**src/rtl/uart_tx_pkg.sv**
```systemverilog
// Shared types and constants for the UART transmit serializer.
package uart_tx_pkg;

  localparam int OVERSAMPLE        = 16;
  localparam int DEFAULT_DATA_BITS = 8;

  localparam logic PARITY_EVEN = 1'b0;
  localparam logic PARITY_ODD  = 1'b1;

  typedef enum logic [2:0] {
    ST_IDLE   = 3'd0,
    ST_START  = 3'd1,
    ST_DATA   = 3'd2,
    ST_PARITY = 3'd3,
    ST_STOP   = 3'd4
  } tx_state_e;

endpackage

```
**src/rtl/uart_tx_bit_timer.sv**
```systemverilog
// Oversampling tick counter: flags the baud tick that completes the current bit.
module uart_tx_bit_timer
  import uart_tx_pkg::*;
#(
  parameter int TICKS = OVERSAMPLE
) (
  input  logic clk,
  input  logic reset,
  input  logic baud_tick,
  input  logic run,
  output logic bit_end
);

  localparam int CNT_W = $clog2(TICKS);
  localparam logic [CNT_W-1:0] LAST_TICK = CNT_W'(TICKS - 1);

  logic [CNT_W-1:0] tick_cnt_r;

  // Held at zero while idle so every frame starts its start bit from a clean count.
  always_ff @(posedge clk) begin
    if (!reset) begin
      tick_cnt_r <= '0;
    end else if (!run) begin
      tick_cnt_r <= '0;
    end else if (baud_tick) begin
      if (tick_cnt_r == LAST_TICK) begin
        tick_cnt_r <= '0;
      end else begin
        tick_cnt_r <= tick_cnt_r + 1'b1;
      end
    end else begin
      tick_cnt_r <= tick_cnt_r;
    end
  end

  assign bit_end = run && baud_tick && (tick_cnt_r == LAST_TICK);

endmodule

```
**src/rtl/uart_tx_serializer.sv**
```systemverilog
// UART transmit serializer: start bit, LSB-first data, optional parity, 1 or 2 stop bits.
module uart_tx_serializer
  import uart_tx_pkg::*;
#(
  parameter int DATA_BITS = DEFAULT_DATA_BITS
) (
  input  logic                 clk,
  input  logic                 reset,
  input  logic                 baud_tick,
  input  logic                 load,
  input  logic [DATA_BITS-1:0] tx_data,
  input  logic                 parity_en,
  input  logic                 parity_odd,
  input  logic                 two_stop,
  output logic                 tx,
  output logic                 done,
  output logic                 busy,
  output logic                 frame_done
);

  localparam int BIT_CNT_W = $clog2(DATA_BITS + 1);
  localparam logic [BIT_CNT_W-1:0] LAST_BIT = BIT_CNT_W'(DATA_BITS - 1);

  function automatic logic parity_of(input logic [DATA_BITS-1:0] data, input logic odd);
    return (^data) ^ (odd == PARITY_ODD);
  endfunction

  tx_state_e              state_r, state_n;
  logic [DATA_BITS-1:0]   shreg_r, shreg_n;
  logic [BIT_CNT_W-1:0]   bit_cnt_r, bit_cnt_n;
  logic                   par_en_r, par_en_n;
  logic                   par_bit_r, par_bit_n;
  logic                   two_stop_r, two_stop_n;
  logic                   stop_cnt_r, stop_cnt_n;
  logic                   load_q_r;
  logic                   tx_r, tx_n;
  logic                   done_r, done_n;
  logic                   busy_r, busy_n;
  logic                   frame_done_r, frame_done_n;
  logic                   accept_s;
  logic                   bit_end_s;
  logic                   run_s;

  assign run_s    = (state_r != ST_IDLE);
  assign accept_s = (state_r == ST_IDLE) && load && !load_q_r;

  uart_tx_bit_timer #(
    .TICKS(OVERSAMPLE)
  ) u_bit_timer (
    .clk      (clk),
    .reset    (reset),
    .baud_tick(baud_tick),
    .run      (run_s),
    .bit_end  (bit_end_s)
  );

  // Next state and next registered outputs; tx is derived from the next state so it is glitch-free.
  always_comb begin
    state_n      = state_r;
    shreg_n      = shreg_r;
    bit_cnt_n    = bit_cnt_r;
    par_en_n     = par_en_r;
    par_bit_n    = par_bit_r;
    two_stop_n   = two_stop_r;
    stop_cnt_n   = stop_cnt_r;
    frame_done_n = 1'b0;

    case (state_r)
      ST_IDLE: begin
        if (accept_s) begin
          shreg_n    = tx_data;
          par_en_n   = parity_en;
          par_bit_n  = parity_of(tx_data, parity_odd);
          two_stop_n = two_stop;
          bit_cnt_n  = '0;
          stop_cnt_n = 1'b0;
          state_n    = ST_START;
        end else begin
          state_n = ST_IDLE;
        end
      end
      ST_START: begin
        if (bit_end_s) begin
          state_n = ST_DATA;
        end else begin
          state_n = ST_START;
        end
      end
      ST_DATA: begin
        if (bit_end_s) begin
          shreg_n   = {1'b0, shreg_r[DATA_BITS-1:1]};
          bit_cnt_n = bit_cnt_r + 1'b1;
          if (bit_cnt_r == LAST_BIT) begin
            state_n = par_en_r ? ST_PARITY : ST_STOP;
          end else begin
            state_n = ST_DATA;
          end
        end else begin
          state_n = ST_DATA;
        end
      end
      ST_PARITY: begin
        if (bit_end_s) begin
          state_n = ST_STOP;
        end else begin
          state_n = ST_PARITY;
        end
      end
      ST_STOP: begin
        if (bit_end_s) begin
          if (two_stop_r && !stop_cnt_r) begin
            stop_cnt_n = 1'b1;
            state_n    = ST_STOP;
          end else begin
            state_n      = ST_IDLE;
            frame_done_n = 1'b1;
          end
        end else begin
          state_n = ST_STOP;
        end
      end
      default: begin
        state_n = ST_IDLE;
      end
    endcase

    case (state_n)
      ST_IDLE:   tx_n = 1'b1;
      ST_START:  tx_n = 1'b0;
      ST_DATA:   tx_n = shreg_n[0];
      ST_PARITY: tx_n = par_bit_n;
      ST_STOP:   tx_n = 1'b1;
      default:   tx_n = 1'b1;
    endcase

    done_n = (state_n == ST_IDLE);
    busy_n = (state_n != ST_IDLE);
  end

  always_ff @(posedge clk) begin
    if (!reset) begin
      state_r      <= ST_IDLE;
      shreg_r      <= '0;
      bit_cnt_r    <= '0;
      par_en_r     <= 1'b0;
      par_bit_r    <= 1'b0;
      two_stop_r   <= 1'b0;
      stop_cnt_r   <= 1'b0;
      load_q_r     <= 1'b0;
      tx_r         <= 1'b1;
      done_r       <= 1'b1;
      busy_r       <= 1'b0;
      frame_done_r <= 1'b0;
    end else begin
      state_r      <= state_n;
      shreg_r      <= shreg_n;
      bit_cnt_r    <= bit_cnt_n;
      par_en_r     <= par_en_n;
      par_bit_r    <= par_bit_n;
      two_stop_r   <= two_stop_n;
      stop_cnt_r   <= stop_cnt_n;
      load_q_r     <= load;
      tx_r         <= tx_n;
      done_r       <= done_n;
      busy_r       <= busy_n;
      frame_done_r <= frame_done_n;
    end
  end

  assign tx         = tx_r;
  assign done       = done_r;
  assign busy       = busy_r;
  assign frame_done = frame_done_r;

endmodule

```
**config.mk**
```make
export PLATFORM = ihp-sg13g2
export DESIGN_NAME = uart_tx_serializer
export DESIGN_NICKNAME = d
export VERILOG_FILES = /design/src/rtl/uart_tx_pkg.sv /design/src/rtl/uart_tx_bit_timer.sv /design/src/rtl/uart_tx_serializer.sv
export SDC_FILE = /design/constraint.sdc
export NUM_CORES = 1
export LEC_CHECK = 0
export ABC_AREA = 0
export BUFFER_PORTS_ARGS = -buffer_cell sg13g2_buf_2
export CORE_MARGIN = 20
export CORE_UTILIZATION = 40
export DETAILED_ROUTE_END_ITERATION = 10
export HOLD_SLACK_MARGIN = 0.03
export SLEW_MARGIN = 20
export SYNTH_ARGS = -nofsm -noshare
export SYNTH_HDL_FRONTEND = slang
export SYNTH_SLANG_ARGS = --single-unit
```
**constraint.sdc**
```tcl
create_clock -name clk -period 1.82 [get_ports clk]
set_input_delay 0.364 -clock clk [delete_from_list [all_inputs] [get_ports clk]]
set_output_delay 0.364 -clock clk [all_outputs]
set_load 0.02 [all_outputs]
```
**ihp-sg13g2_excerpts/config.mk**
```make
# Excerpt of ihp-sg13g2/config.mk
# A value set with ?= is a default, which the design's own settings replace.
export DONT_USE_CELLS += \
sg13g2_lgcp_1 \
sg13g2_sighold \
sg13g2_slgcp_1 \
sg13g2_dfrbp_2
export IO_PLACER_V ?= Metal2
export IO_PLACER_H ?= Metal3
export CORE_MARGIN ?= 17.5
export PLACE_DENSITY ?= 0.65
export MIN_ROUTING_LAYER    ?= Metal2
export MAX_ROUTING_LAYER    ?= Metal5
```
**ihp-sg13g2_excerpts/tech.lef**
```lef
# Excerpt of ihp-sg13g2/lef/sg13g2_tech.lef
LAYER Metal1
  TYPE ROUTING ;
  DIRECTION HORIZONTAL ;
  PITCH 0.42 ;
  WIDTH 0.16 ;
END Metal1
LAYER Metal2
  TYPE ROUTING ;
  DIRECTION VERTICAL ;
  PITCH 0.48 ;
  WIDTH 0.20 ;
END Metal2
LAYER Metal3
  TYPE ROUTING ;
  DIRECTION HORIZONTAL ;
  PITCH 0.42 ;
  WIDTH 0.20 ;
END Metal3
LAYER Metal4
  TYPE ROUTING ;
  DIRECTION VERTICAL ;
  PITCH 0.48 ;
  WIDTH 0.20 ;
END Metal4
LAYER Metal5
  TYPE ROUTING ;
  DIRECTION HORIZONTAL ;
  PITCH 0.42 ;
  WIDTH 0.20 ;
END Metal5
# Excerpt of ihp-sg13g2/lef/sg13g2_stdcell.lef
SITE CoreSite
  CLASS CORE ;
  SIZE 0.48 BY 3.78 ;
END CoreSite
```
**ihp-sg13g2_excerpts/setRC.tcl**
```tcl
# Excerpt of ihp-sg13g2/setRC.tcl
# Resistance in kohm and capacitance in pF, per um of wire. Final timing uses extracted values instead.
set_layer_rc -layer Metal2 -resistance 2.53519E-03 -capacitance 1.69121E-04
set_layer_rc -layer Metal3 -resistance 1.54329E-03 -capacitance 1.82832E-04
set_layer_rc -layer Metal4 -resistance 6.31424E-04 -capacitance 1.66454E-04
set_layer_rc -layer Metal5 -resistance 6.84051E-04 -capacitance 8.57431E-05
set_wire_rc -signal -resistance 2.07259E-03 -capacitance 1.73072E-04
set_wire_rc -clock -resistance 2.48603E-03 -capacitance 1.44812E-04
```
**ihp-sg13g2_excerpts/cells.lib**
```liberty
/* An excerpt, not the whole library; the values are those that the flow read. It holds, for a
   selection of cell families, the type with the most instances after synthesis. Some cells of the
   worst setup path after synthesis are included. Delay tables are given for some arcs of that path.
   Of an arc's conditions, only those that set its delay on the path are kept. The other tables are
   samples, cut to their first index points. Everything else is left out. */
/* ihp-sg13g2/lib/sg13g2_stdcell_typ_1p20V_25C.lib */
library (sg13g2_stdcell_typ_1p20V_25C) {
  delay_model : table_lookup;
  capacitive_load_unit (1,pf);
  leakage_power_unit : "1pW";
  time_unit : "1ns";
  voltage_unit : "1V";
  nom_temperature : 25;
  nom_voltage : 1.2;
  operating_conditions (sg13g2_stdcell_typ_1p20V_25C) {
    process : 1;
    temperature : 25;
    voltage : 1.2;
  }
  power_lut_template (POWER_7x7ds1) {
    variable_1 : input_transition_time;
    variable_2 : total_output_net_capacitance;
  }
  lu_table_template (TIMING_DELAY_7x7ds1) {
    variable_1 : input_net_transition;
    variable_2 : total_output_net_capacitance;
  }
  power_lut_template (passive_POWER_7x1ds1) {
    variable_1 : input_transition_time;
  }
  cell (sg13g2_a21oi_1) {
    area : 9.072;
    cell_leakage_power : 114.477;
    pin (Y) {
      direction : "output";
      function : "!((A1*A2)+B1)";
    }
    pin (A1) {
      direction : "input";
      capacitance : 0.00301392;
    }
    pin (A2) {
      direction : "input";
      capacitance : 0.00304949;
    }
    pin (B1) {
      direction : "input";
      capacitance : 0.00287829;
    }
  }
  cell (sg13g2_dfrbpq_1) {
    area : 48.9888;
    cell_leakage_power : 510.516;
    pin (Q) {
      direction : "output";
      function : "IQ";
    }
    pin (CLK) {
      direction : "input";
      capacitance : 0.00276968;
      internal_power () {
        rise_power (passive_POWER_7x1ds1) {
          index_1 ("0.0186, 0.0966, 0.174");
          values ( \
            "0.0110468, 0.0106605, 0.0106869" \
          );
        }
      }
    }
    pin (D) {
      direction : "input";
      capacitance : 0.00141962;
    }
    pin (RESET_B) {
      direction : "input";
      capacitance : 0.00508666;
    }
    ff (IQ,IQN) {
      clear : "RESET_B'";
      clocked_on : "CLK";
      next_state : "D";
    }
  }
  cell (sg13g2_nand2_1) {
    area : 7.2576;
    cell_leakage_power : 81.2456;
    pin (Y) {
      direction : "output";
      function : "!(A*B)";
      timing () {
        related_pin : "B";
        timing_sense : negative_unate;
        timing_type : combinational;
        cell_fall (TIMING_DELAY_7x7ds1) {
          index_1 ("0.0186, 0.0966, 0.174, 0.3294, 0.6408, 1.263, 2.5074");
          index_2 ("0.001, 0.0234, 0.039, 0.0648, 0.108, 0.18, 0.3");
          values ( \
            "0.0350609, 0.128175, 0.191859, 0.297118, 0.473446, 0.766725, 1.25585", \
            "0.0596944, 0.16506, 0.229528, 0.335047, 0.5114, 0.805367, 1.2942", \
            "0.0739712, 0.196359, 0.264002, 0.370969, 0.547623, 0.84148, 1.33094", \
            "0.0923331, 0.247586, 0.323694, 0.43819, 0.618674, 0.913244, 1.40263", \
            "0.116725, 0.327295, 0.421046, 0.55329, 0.750662, 1.05624, 1.54838", \
            "0.151386, 0.445147, 0.56843, 0.735453, 0.970356, 1.31214, 1.83084", \
            "0.202186, 0.606791, 0.781096, 1.00635, 1.30755, 1.72415, 2.31785" \
          );
        }
      }
      internal_power () {
        related_pin : "B";
        rise_power (POWER_7x7ds1) {
          index_1 ("0.0186, 0.0966, 0.174");
          index_2 ("0.001, 0.0234");
          values ( \
            "0.00191815, 0.00206323", \
            "0.00176814, 0.00192937", \
            "0.00188254, 0.00186873" \
          );
        }
      }
    }
    pin (A) {
      direction : "input";
      capacitance : 0.00288593;
    }
    pin (B) {
      direction : "input";
      capacitance : 0.00297812;
    }
  }
  cell (sg13g2_nor3_2) {
    area : 16.3296;
    pin (Y) {
      direction : "output";
      function : "!(A+B+C)";
      timing () {
        related_pin : "C";
        timing_sense : negative_unate;
        timing_type : combinational;
        cell_rise (TIMING_DELAY_7x7ds1) {
          index_1 ("0.0186, 0.0966, 0.174, 0.3294, 0.6408, 1.263, 2.5074");
          index_2 ("0.001, 0.0468, 0.078, 0.1296, 0.216, 0.36, 0.6");
          values ( \
            "0.0462979, 0.253526, 0.390759, 0.617562, 0.997037, 1.62928, 2.68308", \
            "0.0695274, 0.282839, 0.420789, 0.648393, 1.02916, 1.66096, 2.71514", \
            "0.0837911, 0.313448, 0.451341, 0.678827, 1.05892, 1.69223, 2.74592", \
            "0.103388, 0.372808, 0.514885, 0.74282, 1.1224, 1.75539, 2.80949", \
            "0.131708, 0.469908, 0.631673, 0.872589, 1.25616, 1.88833, 2.94145", \
            "0.171893, 0.606864, 0.806901, 1.08925, 1.50625, 2.1514, 3.20189", \
            "0.229713, 0.794729, 1.05377, 1.40776, 1.91268, 2.63493, 3.73142" \
          );
        }
      }
    }
    pin (A) {
      direction : "input";
      capacitance : 0.00575969;
    }
    pin (B) {
      direction : "input";
      capacitance : 0.0057518;
    }
    pin (C) {
      direction : "input";
      capacitance : 0.00557185;
    }
  }
  cell (sg13g2_xor2_1) {
    area : 14.5152;
    pin (X) {
      direction : "output";
      function : "(A^B)";
      timing () {
        related_pin : "B";
        timing_sense : positive_unate;
        timing_type : combinational;
        when : "!A";
        cell_fall (TIMING_DELAY_7x7ds1) {
          index_1 ("0.0186, 0.0966, 0.174, 0.3294, 0.6408, 1.263, 2.5074");
          index_2 ("0.001, 0.0234, 0.039, 0.0648, 0.108, 0.18, 0.3");
          values ( \
            "0.0809645, 0.141876, 0.177067, 0.234528, 0.330408, 0.490294, 0.756544", \
            "0.112178, 0.174534, 0.210026, 0.267472, 0.363279, 0.522967, 0.78912", \
            "0.133433, 0.197358, 0.233275, 0.290774, 0.386687, 0.546587, 0.812502", \
            "0.163567, 0.230612, 0.266597, 0.324382, 0.420676, 0.5805, 0.846538", \
            "0.203263, 0.277128, 0.313833, 0.37142, 0.467291, 0.6271, 0.893498", \
            "0.253888, 0.337879, 0.376417, 0.43392, 0.530161, 0.689753, 0.955462", \
            "0.313236, 0.417072, 0.460775, 0.52154, 0.618794, 0.779204, 1.04564" \
          );
        }
      }
    }
    pin (A) {
      direction : "input";
      capacitance : 0.00574527;
    }
    pin (B) {
      direction : "input";
      capacitance : 0.00513561;
    }
  }
}
```
The excerpt's cells in the synthesized netlist
Cells by type: dfrbpq_1 (number 28, total area 1371.7 um^2); nand2_1 (number 22, total area 159.7 um^2); a21oi_1 (number 17, total area 154.2 um^2); xor2_1 (number 4, total area 58.1 um^2); nor3_2 (number 2, total area 32.7 um^2); types not in the excerpt (28) (number 94, total area 970.3 um^2); total (number 167, total area 2746.6 um^2).

Cell delays on the worst setup path before layout
No wires, ideal clock.

Kind: in2reg. Arrival at the input port: 0.3640 ns.

Arc by arc: nand4_1 (pins B to Y, edges rise to fall, input slew 0.0000 ns, fanout 1, load 0.0036 pF, arc delay 0.0851 ns); buf_4 (pins A to X, edges fall to fall, input slew 0.0854 ns, fanout 7, load 0.0228 pF, arc delay 0.1098 ns); nor4_2 (pins D to Y, edges fall to rise, input slew 0.0343 ns, fanout 10, load 0.0324 pF, arc delay 0.2580 ns); nand2_1 (pins B to Y, edges rise to fall, input slew 0.3280 ns, fanout 1, load 0.0050 pF, arc delay 0.1202 ns); xor2_1 (pins B to X, edges fall to fall, input slew 0.0788 ns, fanout 1, load 0.0054 pF, arc delay 0.1172 ns); nor3_2 (pins C to Y, edges fall to rise, input slew 0.0618 ns, fanout 1, load 0.0014 pF, arc delay 0.0610 ns).

Data arrival time: 1.1154 ns. Required time: 1.6928 ns. Path slack: 0.5774 ns.

==> results.sh <==
export IMPL_finalNetCount=236
export IMPL_fin_crit_sh_pct=73.5
export IMPL_hold_class="reg -> reg"
export IMPL_ir_drop_v=0.00256
export IMPL_hold_slack_ns=0.302
export IMPL_setup_viol_count_final=0
export IMPL_outcome="finished clean"
export IMPL_path_class="in -> reg"
export IMPL_slew_viol_final=0
export IMPL_drive_gt1_share_pct=12.8
export IMPL_dr_wl_metal4_um=177
export IMPL_num_rows=21
export IMPL_gp_congestion=0.493
export IMPL_worst_setup_path_start_kind="primary input"
export IMPL_multi_input_area_um2=1300
export IMPL_regArea_um2=1370
export IMPL_die_area_um2=15100
export IMPL_cts_buffer_depth=2
export IMPL_postCtsSetupBuffers=0
export IMPL_ant_nets=0
export IMPL_hold_buffers=0
export IMPL_tns_ns=0
export IMPL_synth_top_area_share_pct=49.9
export IMPL_timing_final_crit_period_ns=1.34
export IMPL_crit_path_max_fanout=5
export IMPL_worst_pin_slew_ns=0.302
export IMPL_htreeDepth=2
export IMPL_wl_per_cell_um=20.4
export IMPL_port_buffers=18
export IMPL_timing_slew_headroom_pct=88.0
export IMPL_synth_cell_types=33
export IMPL_p_per_area_nw_per_um2=377
export IMPL_layout_cells_non_filler=219
export IMPL_vias=1276
export IMPL_hpwl_um=3470
export IMPL_fp_coreArea_um2=6550
export IMPL_viasPerCell=5.83
export IMPL_initial_core_util_pct=41.9
export IMPL_dpl_cell_area_um2=3110
export IMPL_hold_violations=0
export IMPL_grt_antenna_before_repair=0
export IMPL_fmax_ghz=0.747
export IMPL_ys_seq_elements=28
export IMPL_die_w_um=123
export IMPL_grt_overflow=0
export IMPL_cts_tree="done"
export IMPL_synth_cells=167
export IMPL_routed_wl_um=4460
export IMPL_first_global_vias=1237
export IMPL_syn_area_um2=2750
export IMPL_taps=0
export IMPL_fin_skew_ns=0.00959
export IMPL_grt_setup_unrepaired="false"
export IMPL_design_area_um2=3180
export IMPL_cts_sinks=28
export IMPL_synth_avg_cell_area_um2=16.4
export IMPL_antenna_cells=0
export IMPL_critPathCaptureType="register"
export IMPL_max_cap_viol_count=0
export IMPL_grt_usage_pct=4.29
export IMPL_first_pass_iters=4
export IMPL_path_clk_slew_ns=0.05
export IMPL_dr_wl_metal3_um=1990
export IMPL_synth_area_leaders="dfrbpq_1, nand2_1, a21oi_1"
export IMPL_io_pins=19
export IMPL_wl_metal2_um=2290
export IMPL_highest_layer="Metal4"
export IMPL_drt_iter0_drc=68
export IMPL_placed_cells=214
export IMPL_synth_area_leader_cell="dfrbpq_1"
export IMPL_finalPower_mw=1.20
export IMPL_ys_seq_area_share_pct=49.9
export IMPL_yosys_warnings=1
export IMPL_area_growth_pct=15.9
export IMPL_p_leak_nw=215
export IMPL_root_buffer="buf_4"
export IMPL_fp_dieH_um=123
export IMPL_cts_resized=0
export IMPL_fillers=419
export IMPL_grt_max_degree=9
export IMPL_cp_required_ns=1.89
export IMPL_cts_buffers=5
export IMPL_grt_pass1_wl_um=7260
export IMPL_clk_latency_ns=0.20
export IMPL_cp_arrival_ns=1.40
export IMPL_drv_fanout=0
export IMPL_drc=0
final cells by class:
cell class	instances	share of cell area [%]
clock buffers	5	2.28
repair buffers	26	6.95
inverters	3	0.513
flip-flops and latches	28	43.1
tie cells	28	6.38
multi-input cells	129	40.8
power by group:
| part | switching, mW | internal (mW) |
|---|---|---|
| Sequential | 0.00968 | 0.860 |
| Combinational | 0.0587 | 0.0471 |
| Clock | 0.123 | 0.102 |
per-layer routing:
layer,GRT usage (%),up-vias
Metal4,0,0
Metal2,10.9,562
Metal1,-,691
Metal5,0,-
Metal3,6.76,23
registers in the layout, summed over array words and instances (netlist names):
register and count:
u_bit_timer.tick_cnt_r 4, busy 1, frame_done 1, par_en_r 1
stop_cnt_r 1, shreg_r 8, done 1, state_r 3
bit_cnt_r 4, tx 1, two_stop_r 1, par_bit_r 1
load_q_r 1
cell families (layout without fill, tap and decap cells):
logic type                Yosys count  count (layout)  share of synthesized area, %
xor gates and xnor gates           12              12                          6.34
buffers and inverters               9              34                          2.51
DFF                                28              28                          49.9
other                               1              28                         0.264
AOI/OAI and AO/OA                  38              38                          14.1
muxes                               1               1                         0.661
and+or+nand+nor                    78              78                          26.2
final timing paths:
kind	from	endpoint	slack, ns	cells past startpoint
hold reg to reg	shreg_r[1]$_SDFFE_PN0P_	shreg_r[1]$_SDFFE_PN0P_	0.30	2
hold / removal	shreg_r[1]$_SDFFE_PN0P_	shreg_r[1]$_SDFFE_PN0P_	0.30	2
setup reg to reg	u_bit_timer.tick_cnt_r[0]$_SDFFE_PN0P_	tx$_SDFF_PN1_	0.48	5
setup / recovery	baud_tick	tx$_SDFF_PN1_	0.48	6
placed cells by master, fill, tap and decap left out, types with 2 or more instances in the layout:
cell type  Yosys  layout
and2_1         4       4
nand3_1        5       5
dfrbpq_1      28      28
and3_1         2       2
inv_1          3       3
buf_4          1       5
a22oi_1       10      10
a21oi_1       17      17
and4_1         2       2
or2_1          2       2
buf_2          1      18
o21ai_1        6       6
nor3_2         2       2
nand3b_1       3       3
nand4_1        3       3
nor2_1        14      14
a221oi_1       4       4
nand2b_1       5       5
buf_1          4       8
nor2b_1        5       5
xor2_1         4       4
nand2_1       22      22
nor3_1         3       3
xnor2_1        8       8
tiehi          1      28
worst max-delay path, stage by stage:
cell and delay [ns]:
buf_2 0.08, nand4_1 0.28, nor2_1 0.11, nand4_1 0.28, a221oi_1 0.19, a221oi_1 0.10
cell usage after synthesis, drive strengths merged:
cell type / count
a21oi: 17
o21ai: 6
xor2: 4
nand4: 3
mux2: 1
nor4: 2
or4: 1
nor2b: 5
nand3b: 3
a21o: 1
xnor2: 8
or2: 3
a221oi: 4
and4: 2
nor2: 15
nand2: 22
buf: 6
dfrbpq: 28
or3: 1
and2: 4
inv: 3
nand3: 5
and3: 2
a22oi: 10
nor3: 5
nand2b: 5
tiehi: 1
metrics by stage:
step	util, %	setup WS, ns
after detailed placement	47.5	0.311
after floorplan	-	0.577
after CTS	48.6	0.513
after global routing	48.6	0.383
after global placement	47.5	0.338
final	48.6	0.482
No activity file was read; power rests on OpenSTA's default activity.
